File: src/rtl/gf283_pkg.sv
// Shared constants and types for GF(2^283) reduction, f(x) = x^283 + x^12 + x^7 + x^5 + 1.
package gf283_pkg;
  localparam int M      = 283;
  localparam int PROD_W = 2*M-1;
  localparam int MID_W  = M+11;
  localparam int N_TAPS = 4;
  localparam int RED_TAPS [N_TAPS] = '{12, 7, 5, 0};

  typedef logic [M-1:0] gf_elem_t;
endpackage

File: src/rtl/gf283_fold.sv
// One reduction fold: lo ^ hi*(x^12 + x^7 + x^5 + 1), all terms zero-extended to OUT_W.
module gf283_fold
  import gf283_pkg::*;
#(
  parameter int LO_W  = M,
  parameter int HI_W  = M-1,
  parameter int OUT_W = MID_W
) (
  input  logic [LO_W-1:0]  i_lo,
  input  logic [HI_W-1:0]  i_hi,
  output logic [OUT_W-1:0] o_fold
);
  logic [OUT_W-1:0] w_hi_ext;

  assign w_hi_ext = OUT_W'(i_hi);

  // OUT_W is chosen by the caller so that hi<<12 never overflows.
  always_comb begin
    o_fold = OUT_W'(i_lo);
    for (int k = 0; k < N_TAPS; k++) begin
      o_fold = o_fold ^ (w_hi_ext << RED_TAPS[k]);
    end
  end
endmodule

File: src/rtl/gf283_reduce_pipe.sv
// Two-stage elastic pipeline reducing a 565-bit carry-less product mod f(x).
module gf283_reduce_pipe
  import gf283_pkg::*;
(
  input  logic              clk,
  input  logic              rst,
  input  logic              in_valid,
  output logic              in_ready,
  input  logic [PROD_W-1:0] in_prod,
  output logic              out_valid,
  input  logic              out_ready,
  output logic [M-1:0]      out_elem,
  output logic              busy
);
  logic             r_s1_valid;
  logic             r_s2_valid;
  logic [MID_W-1:0] r_s1_data;
  gf_elem_t         r_s2_data;

  logic             w_s1_adv;
  logic             w_s2_adv;
  logic [MID_W-1:0] w_fold1;
  gf_elem_t         w_fold2;

  gf283_fold #(.LO_W(M), .HI_W(PROD_W-M), .OUT_W(MID_W)) u_fold1 (
    .i_lo   (in_prod[M-1:0]),
    .i_hi   (in_prod[PROD_W-1:M]),
    .o_fold (w_fold1)
  );

  // Second fold only sees an 11-bit overflow, so its result already fits in M bits.
  gf283_fold #(.LO_W(M), .HI_W(MID_W-M), .OUT_W(M)) u_fold2 (
    .i_lo   (r_s1_data[M-1:0]),
    .i_hi   (r_s1_data[MID_W-1:M]),
    .o_fold (w_fold2)
  );

  assign w_s2_adv  = !r_s2_valid || out_ready;
  assign w_s1_adv  = !r_s1_valid || w_s2_adv;
  assign in_ready  = w_s1_adv;
  assign out_valid = r_s2_valid;
  assign out_elem  = r_s2_data;
  assign busy      = r_s1_valid | r_s2_valid;

  always_ff @(posedge clk) begin
    if (rst) begin
      r_s1_valid <= 1'b0;
      r_s2_valid <= 1'b0;
      r_s1_data  <= '0;
      r_s2_data  <= '0;
    end else begin
      if (w_s1_adv) begin
        r_s1_valid <= in_valid;
        r_s1_data  <= w_fold1;
      end
      if (w_s2_adv) begin
        r_s2_valid <= r_s1_valid;
        r_s2_data  <= w_fold2;
      end
    end
  end
endmodule

File: config.mk
export PLATFORM = ihp-sg13g2
export DESIGN_NAME = gf283_reduce_pipe
export DESIGN_NICKNAME = d
export VERILOG_FILES = /design/src/rtl/gf283_pkg.sv /design/src/rtl/gf283_fold.sv /design/src/rtl/gf283_reduce_pipe.sv
export SDC_FILE = /design/constraint.sdc
export NUM_CORES = 1
export LEC_CHECK = 0
export BUFFER_PORTS_ARGS = -buffer_cell sg13g2_buf_1
export CAP_MARGIN = 20
export CELL_PAD_IN_SITES_DETAIL_PLACEMENT = 1
export CELL_PAD_IN_SITES_GLOBAL_PLACEMENT = 2
export CORE_AREA = 18 18 393 490
export DETAILED_ROUTE_END_ITERATION = 7
export DIE_AREA = 0 0 411 508
export GPL_TIMING_DRIVEN = 0
export PLACE_DENSITY = 0.81
export SLEW_MARGIN = 40
export SYNTH_ARGS = -nofsm -noshare
export SYNTH_HDL_FRONTEND = slang
export SYNTH_HIERARCHICAL = 1
export SYNTH_SLANG_ARGS = --single-unit
File: constraint.sdc
create_clock -name clk -period 1.4 [get_ports clk]
set_clock_uncertainty 0.2 [all_clocks]
set_input_delay 0.07 -clock clk [delete_from_list [all_inputs] [get_ports clk]]
set_output_delay 0.07 -clock clk [all_outputs]
set_load 0.01 [all_outputs]
==> flow_metrics.tcl, run 1 <==
set metrics [dict create \
    layout-drive-gt1-share_pct 16.9 \
    timing.slew.headroom_pct 85.2 \
    layout_commonest_cell "buf_1" \
    r2r_cells 11 \
    crit_arrival_ns 1.59 \
    hold_end "r_s1_data[158]$_SDFFE_PP0P_" \
    synth_cell_type_count 18 \
    nNetsFinal 6698 \
    cts_max_level 4 \
    grt_first_pass_wirelength_mm 299 \
    r2r_end "r_s1_data[158]$_SDFFE_PP0P_" \
    post_drt_wl_per_cell_um 35.4 \
    synthTopCellsByArea "dfrbpq_1, xnor2_1, nand2_1, a21oi_1, nand3_1" \
    drc 0 \
    yosysTopAreaCellShare_pct 45.1 \
    cp.required_ns 1.41 \
    timing.fmax_ghz 0.634 \
    rsz0062_at_grt "true" \
    grt_usage_pct 12.9 \
    drv_fanout 1 \
    n_tap_cell 0 \
    finalHoldViolations 0 \
    drv_cap 0 \
    start_util_pct 35.9 \
    pre_cts_slack_ns -1.50 \
    cts_root_buffer "buf_16" \
    r2r_start "out_valid$_SDFFE_PP0P_" \
    clock_path_buffers 3 \
    place_congestion 0.621 \
    ff2ff_setup_slack_ns -0.04 \
    crit_type "in -> reg" \
    hold_path.class "in -> reg" \
    netlist_area_mm2 0.0629 \
    cts_tree "built" \
    final_antenna_net_count 0 \
    setup.worst_path.start "in_prod[553]" \
    firstDrtPassIters 5 \
    leakage_nw 5250 \
    dp_hpwl_mm 171 \
    p_per_area_mw_per_mm2 553 \
    yosys_register_bits 579 \
    min_from "in_prod[434]" \
    utilization_pct 54.6 \
    end_kind "flop" \
    holdPathStages 6 \
    fin_crit_ns 1.58 \
    synth-seq-area-share_pct 45.1 \
    grt_overflow 0 \
    cts.sinks 579 \
    timing.final.crit_share_pct 113 \
    io_buffers 853 \
    finalMaxSlewViolations 0 \
    path_clk_slew_ns 0.03 \
    vias 32900 \
    fp.dieArea_mm2 0.209 \
    setup_violations 117 \
    core_mm2 0.175 \
    ir_drop_mv 27.0 \
    grt_max_degree 17 \
    clk_latency_ns 0.35 \
    grt_pass1_vias 34800 \
    critPathMaxFanout 3 \
    antenna_cells 0 \
    synth-main-ff-cell "dfrbpq_1" \
    ys_warn_count 5 \
    postSynthAreaPerCell_um2 16.8 \
    wirelength_mm 217 \
    row_count 124 \
    yosysTopAreaCell "dfrbpq_1" \
    avgViaCountPerCell 5.36 \
    failed_checks "fanout limit, setup timing" \
    pin_count 855 \
    run_status "finished with violations" \
    worst-slew-pin-transition_ns 0.372 \
    drt_iter0_markers 1997 \
    startpoint_type "primary input" \
    area_delta_synth_final_pct 52.1 \
    mostFrequentLayoutCells "buf_1, xnor2_1, nand2_1" \
    numCtsBuffers 90 \
    fin_ws_ns -0.177 \
    synthCells 3756 \
    antenna_found_initial 1 \
    die_x_um 411 \
    die_y_um 508 \
]
[through the flow]
stage	hold WS [ns]	TNS [ns]	cells	instance area, um2	power, mW
CTS	0.000149	-14.51	6115	91100	52.2
detailed placement	0.0831	-572.24	5411	75000	34.0
finish	0.0820	-5.44	6135	95700	52.9
global route	0.0124	-15.89	6135	95700	54.7
floorplan	-0.0289	0	4334	67100	30.8
global placement	0.0786	-0.194	5187	73300	33.7
[power breakdown]
group	internal (mW)	switching [mW]	total, mW
clock	10.2	5.43	15.6
sequential	25.0	0.725	25.8
combinational	6.15	5.40	11.5
[synthesized netlist by cell type (2+ instances only)]
| master | instances |
|---|---|
| xnor2_1 | 912 |
| buf_2 | 75 |
| nand2_1 | 860 |
| buf_16 | 22 |
| inv_1 | 2 |
| buf_8 | 80 |
| buf_4 | 9 |
| nand3_1 | 294 |
| dfrbpq_1 | 579 |
| a21oi_1 | 445 |
| a21oi_2 | 134 |
| xor2_1 | 32 |
| buf_1 | 307 |
[routing by layer]
metal / up-vias / global-route usage, % / share of wire, % / routed length, um
Metal1: 16600 / - / - / -
Metal2: 15700 / 33.6 / 56 / 122000
Metal3: 652 / 19.1 / 41 / 88400
Metal4: 4 / 0.504 / 2.9 / 6290
Metal5: - / 0 / 0.012 / 25
[cells by family (layout without fill, tap and decap cells)]
family,after synthesis,in the layout,share of synthesized area [%]
AOI/OAI and AO/OA,579,579,9.50
other,1,579,0.0115
xor gates and xnor gates,944,944,21.8
buffers and inverters,495,2296,9.43
and+or+nand+nor,1158,1158,14.2
DFF,579,579,45.1
[worst max-delay path by stage]
stage / end / slack (ns) / depth (start not counted)
finish: r_s1_data[275]$_SDFFE_PP0P_ / -0.18 / 8
detailed placement: r_s1_data[188]$_SDFFE_PP0P_ / -1.50 / 10
global route: r_s1_data[129]$_SDFFE_PP0P_ / -0.11 / 9
global placement: r_s1_data[36]$_SDFFE_PP0P_ / -0.09 / 6
floorplan: r_s1_data[148]$_SDFFE_PP0P_ / 0.23 / 7
CTS: in_ready / -0.19 / 8
[area by class of cell]
type,count,area [um2]
fill,11500,79800
multi-input combinational,2681,30500
sequential,579,28400
timing repair buffer,1712,21600
buffer,484,6610
clock buffer,98,4450
tie,579,4200
inverter,2,10.9
[critical path, stage by stage]
cell and delay, ns:
dlygate4sd3_1 0.35, buf_1 0.14, xor2_1 0.20, xnor2_1 0.14, xor2_1 0.14, dlygate4sd3_1 0.39, nand2_1 0.09, a21oi_2 0.09
[repair_timing]
| action | CTS | global route |
|---|---|---|
| endpoints found under the setup margin | 581 | 486 |
| hold buffers | 573 | 4 |
| hold endpoints to repair | 312 | 4 |
| gates resized for setup | 322 | 655 |
| setup buffers | 35 | 57 |
| pin swaps | 36 | 245 |
[flip-flops by register name (all words and copies together) (netlist names)]
| register | flops |
|---|---|
| out_valid | 1 |
| out_elem | 283 |
| r_s1_valid | 1 |
| r_s1_data | 294 |
Power figures use the tool's default switching activity.
==> run 2, diff against run 1 <==
--- a/config.mk
+++ b/config.mk
@@ -9,9 +9,9 @@
 export CAP_MARGIN = 20
 export CELL_PAD_IN_SITES_DETAIL_PLACEMENT = 1
 export CELL_PAD_IN_SITES_GLOBAL_PLACEMENT = 2
-export CORE_AREA = 18 18 393 490
+export CORE_AREA = 18 18 502 385
 export DETAILED_ROUTE_END_ITERATION = 7
-export DIE_AREA = 0 0 411 508
+export DIE_AREA = 0 0 520 403
 export GPL_TIMING_DRIVEN = 0
 export PLACE_DENSITY = 0.81
 export SLEW_MARGIN = 40
==> flow_metrics.tcl, run 2 (synthesized netlist as in run 1, its figures left out) <==
set metrics [dict create \
    drt_iter0_markers 1851 \
    finalMaxSlewViolations 0 \
    die_y_um 403 \
    min_from "in_prod[316]" \
    cts_root_buffer "buf_16" \
    r2r_start "out_valid$_SDFFE_PP0P_" \
    hold_path.class "in -> reg" \
    cts.sinks 579 \
    failed_checks "fanout limit, setup timing" \
    setup_violations 180 \
    drv_fanout 1 \
    n_tap_cell 0 \
    grt_usage_pct 13.1 \
    clk_latency_ns 0.37 \
    path_delay_family "buffers and inverters" \
    crit_arrival_ns 1.55 \
    final_antenna_net_count 0 \
    ir_drop_mv 44.5 \
    cp.required_ns 1.39 \
    slowest_stage "dlygate4sd3_1" \
    stdcell_count 6173 \
    layout_commonest_cell "buf_1" \
    vias 33100 \
    fillers 11300 \
    final-seq-area_mm2 0.0284 \
    path_clk_slew_ns 0.03 \
    cp_slowest_stage_delay_ns 0.44 \
    path_buf_inv 3 \
    setup.worst_path.start "in_prod[560]" \
    cts_tree "built" \
    largest_reg_flops 294 \
    area_delta_synth_final_pct 56.7 \
    wirelength_mm 221 \
    drv_cap 0 \
    antenna_found_initial 0 \
    antenna_cells 0 \
    timing.final.crit_share_pct 111 \
    top_register "r_s1_data" \
    place_congestion 0.587 \
    io_buffers 853 \
    cts_max_level 4 \
    grt_first_pass_wirelength_mm 306 \
    end_kind "flop" \
    startpoint_type "primary input" \
    grt_pass1_vias 36100 \
    postPlaceCellArea_mm2 0.0750 \
    run_status "finished with violations" \
    timing.fmax_ghz 0.641 \
    critPathMaxFanout 3 \
    timing.slew.headroom_pct 83.6 \
    drc 0 \
    placed_cells 5411 \
    numCtsBuffers 90 \
    whs_ns 0.0526 \
    fin_area_mm2 0.0986 \
    p_per_area_mw_per_mm2 539 \
    grt_max_degree 17 \
    pin_count 855 \
    avgViaCountPerCell 5.37 \
    worst-slew-pin-transition_ns 0.410 \
    dp_hpwl_mm 169 \
    multi_input_area_mm2 0.0311 \
    firstDrtPassIters 6 \
    nNetsFinal 6735 \
    fin_ws_ns -0.159 \
    fp.dieArea_mm2 0.210 \
    die_x_um 520 \
    grt_overflow 0 \
    crit_type "in -> reg" \
    rsz0062_at_grt "true" \
    leakage_nw 5120 \
    finalHoldViolations 0 \
    fin_crit_ns 1.56 \
    layout-drive-gt1-share_pct 20.0 \
    start_util_pct 35.9 \
    core_mm2 0.175 \
    post_drt_wl_per_cell_um 35.8 \
    clock_path_buffers 3 \
    row_count 96 \
    mostFrequentLayoutCells "buf_1, xnor2_1, tiehi" \
    critical_path.cell_chain "dlygate4sd3_1 -> buf_1 -> xnor2_1 -> dlygate4sd3_1 -> xnor2_1 -> nand2_1 -> a21oi_1" \
]
[run 2: cell type report]
class | count | share of cell area, %
flip-flops and latches | 579 | 28.8
tie cells | 579 | 4.26
multi-input cells | 2681 | 31.6
clock inverters | 2 | 0.0166
repair buffers | 1769 | 24.7
clock buffers | 97 | 4.46
plain buffers | 464 | 6.19
inverters | 2 | 0.0110
[run 2: report_power, final]
group	internal, mW	switching [mW]
sequential	25.0	0.764
combinational	6.17	5.75
clock	10.1	5.42
total	41.3	11.9
[run 2: repair_timing]
action | CTS | global route
hold buffers | 557 | 8
pin swaps | 232 | 285
setup endpoints to repair | 581 | 469
hold endpoints to repair | 338 | 9
gates resized for setup | 855 | 449
gates cloned | 0 | 0
setup buffers | 78 | 85
[run 2: worst reg2reg max path, stage delays in order (launching register included)]
cell and delay, ns:
dfrbpq_2 0.19, nor2b_2 0.13, buf_8 0.10, buf_16 0.07, buf_16 0.07, buf_16 0.07
buf_16 0.09, buf_16 0.09, buf_16 0.07, nand3_1 0.14, a21oi_2 0.11
[run 2: final timing paths]
check,endpoint,slack [ns],depth (start not counted)
max,r_s1_data[284]$_SDFFE_PP0P_,-0.16,7
min reg2reg,out_elem[280]$_SDFFE_PP0P_,0.09,2
max reg2reg,r_s1_data[209]$_SDFFE_PP0P_,-0.06,10
min,r_s1_data[45]$_SDFFE_PP0P_,0.05,6
[run 2: layer usage]
metal	up-vias	track usage (%)	wire, um
Metal1	16700	-	-
Metal2	15800	30.7	114000
Metal3	630	22.1	101000
Metal4	2	0.412	5820
Metal5	-	0	26
[run 2: through the flow]
stage	setup TNS, ns	utilization, %	total power, mW	setup WS (ns)
after detailed placement	-518.24	42.7	34.2	-1.47
after CTS	-23.62	54.3	52.6	-0.195
after global routing	-22.71	56.2	55.0	-0.147
after floorplan	0	-	30.8	0.230
after global placement	-0.536	41.8	33.9	-0.221
final	-7.96	56.2	53.2	-0.159
==> run 3, diff against run 2 <==
--- a/config.mk
+++ b/config.mk
@@ -14,6 +14,7 @@
 export DIE_AREA = 0 0 520 403
 export GPL_TIMING_DRIVEN = 0
 export PLACE_DENSITY = 0.81
+export REMOVE_ABC_BUFFERS = 1
 export SLEW_MARGIN = 40
 export SYNTH_ARGS = -nofsm -noshare
 export SYNTH_HDL_FRONTEND = slang
==> flow_metrics.tcl, run 3 (synthesized netlist as in run 1, its figures left out) <==
set metrics [dict create \
    run_status "finished with violations" \
    failed_checks "fanout limit, setup timing" \
    timing.slew.headroom_pct 84.3 \
    path_clk_slew_ns 0.03 \
    avgViaCountPerCell 5.39 \
    row_count 96 \
    drv_fanout 1 \
    antenna_found_initial 11 \
    combPwrFrac_pct 19.3 \
    die_x_um 520 \
    power.switching_mw 10.9 \
    postPlaceCellArea_mm2 0.0700 \
    startpoint_type "flop" \
    layout-drive-gt1-share_pct 9.35 \
    firstDrtPassIters 5 \
    final_antenna_net_count 0 \
    wirelength_mm 206 \
    worst-slew-pin-transition_ns 0.393 \
    fin_area_mm2 0.0862 \
    drt_iter0_markers 1589 \
    grt_max_degree 17 \
    dr.max_layer_used "Metal5" \
    power_switching_share_pct 21.3 \
    wl_metal2_mm 111 \
    die_y_um 403 \
    top_register "r_s1_data" \
    cts_tree "built" \
    place_congestion 0.569 \
    cts_max_level 4 \
    layout_commonest_cell "buf_1" \
    dp_hpwl_mm 163 \
    p_per_area_mw_per_mm2 594 \
    vias 30900 \
    fin_ws_ns -0.200 \
    cts_root_buffer "buf_16" \
    post_drt_wl_per_cell_um 36.0 \
    mostFrequentLayoutCells "buf_1, xnor2_1, nand2_1" \
    grt_first_pass_wirelength_mm 288 \
    p_seq_share_pct 50.2 \
    crit_type "reg -> reg" \
    area_delta_synth_final_pct 37.0 \
    cp.required_ns 1.41 \
    crit_arrival_ns 1.61 \
    n_tap_cell 0 \
    numCtsBuffers 90 \
    finalHoldViolations 0 \
    core_mm2 0.175 \
    drc 0 \
    fp.dieArea_mm2 0.210 \
    whs_ns 0.0260 \
    rsz0062_at_grt "true" \
    largest_reg_flops 294 \
    setup_violations 320 \
    internal_power_mw 40.3 \
    final.setup.tns_ns -25.68 \
    hold_path.class "in -> reg" \
    cts.sinks 579 \
    p_clk_share_pct 30.5 \
    timing.final.crit_share_pct 114 \
    start_util_pct 35.9 \
    timing.fmax_ghz 0.625 \
    end_kind "flop" \
    wl_metal3_mm 89.8 \
    grt_pass1_vias 33500 \
    grt_overflow 0 \
    io_buffers 854 \
    clock_path_buffers 3 \
    grt_usage_pct 12.3 \
    critPathMaxFanout 8 \
    dr_wl_metal4_mm 5.18 \
    finalMaxSlewViolations 0 \
    fin_crit_ns 1.60 \
    drv_cap 0 \
    leakage_nw 5660 \
    clk_latency_ns 0.34 \
    nNetsFinal 6284 \
    pin_count 855 \
    ir_drop_mv 36.2 \
]
-- run 3: power by group through the flow --
| stage | Sequential, mW | Combinational, mW | Clock (mW) |
|---|---|---|---|
| final | 25.7 | 9.87 | 15.6 |
| after global routing | 25.9 | 10.8 | 16.4 |
| after CTS | 25.7 | 9.68 | 15.8 |
| after detailed placement | 25.9 | 7.24 | 0 |
| after global placement | 26.1 | 9.66 | 0 |
| after floorplan | 25.9 | 4.17 | 0 |
-- run 3: repair_timing --
item                                    4_1_cts  5_1_grt
endpoints found under the hold margin       296        0
gates resized for setup                     317      195
cloned                                        0        0
endpoints found under the setup margin      581      560
pin swaps                                    29        5
hold buffers                                540        0
setup buffers                                16       11
-- run 3: per-stage QoR --
| stage | util, % | setup slack, ns | power, mW | cells |
|---|---|---|---|---|
| after floorplan | - | -9.23 | 30.1 | 3841 |
| after global placement | 38.4 | -25.70 | 35.8 | 4695 |
| after detailed placement | 39.9 | -1.67 | 33.1 | 5058 |
| after CTS | 48.5 | -0.361 | 51.2 | 5710 |
| after global routing | 49.2 | -0.340 | 53.0 | 5724 |
| final | 49.2 | -0.200 | 51.2 | 5725 |
-- run 3: cell type report --
| class | count | area [um2] |
|---|---|---|
| Clock buffer | 98 | 4450 |
| Timing Repair Buffer | 1782 | 20200 |
| Fill cell | 11900 | 89200 |
| Multi-Input combinational cell | 2681 | 29000 |
| Tie cell | 579 | 4200 |
| Inverter | 2 | 10.9 |
| Antenna cell | 4 | 21.8 |
| Sequential cell | 579 | 28400 |
-- run 3: path summary, 6_finish.rpt --
kind	startpoint	to	slack, ns	cells past startpoint
setup / recovery	r_s1_valid$_SDFFE_PP0P_	r_s1_data[289]$_SDFFE_PP0P_	-0.20	13
hold / removal	in_prod[140]	r_s1_data[140]$_SDFFE_PP0P_	0.03	6
setup reg to reg	r_s1_valid$_SDFFE_PP0P_	r_s1_data[289]$_SDFFE_PP0P_	-0.20	13
hold reg to reg	out_elem[196]$_SDFFE_PP0P_	out_elem[196]$_SDFFE_PP0P_	0.09	2
-- run 3: per-layer routing --
| layer | up-vias | GRT usage, % |
|---|---|---|
| Metal1 | 15700 | - |
| Metal2 | 14600 | 30.6 |
| Metal3 | 536 | 19.5 |
| Metal4 | 2 | 0.292 |
| Metal5 | - | 0 |
-- run 3: worst max-delay path, stage by stage, from the launching register on --
cell and delay, ns:
dfrbpq_2 0.23, buf_8 0.11, buf_16 0.07, buf_16 0.06, nand3b_1 0.08, buf_4 0.11
buf_8 0.09, buf_8 0.08, buf_16 0.08, buf_16 0.08, buf_16 0.08, buf_16 0.08
nand2_2 0.06, a21oi_2 0.06
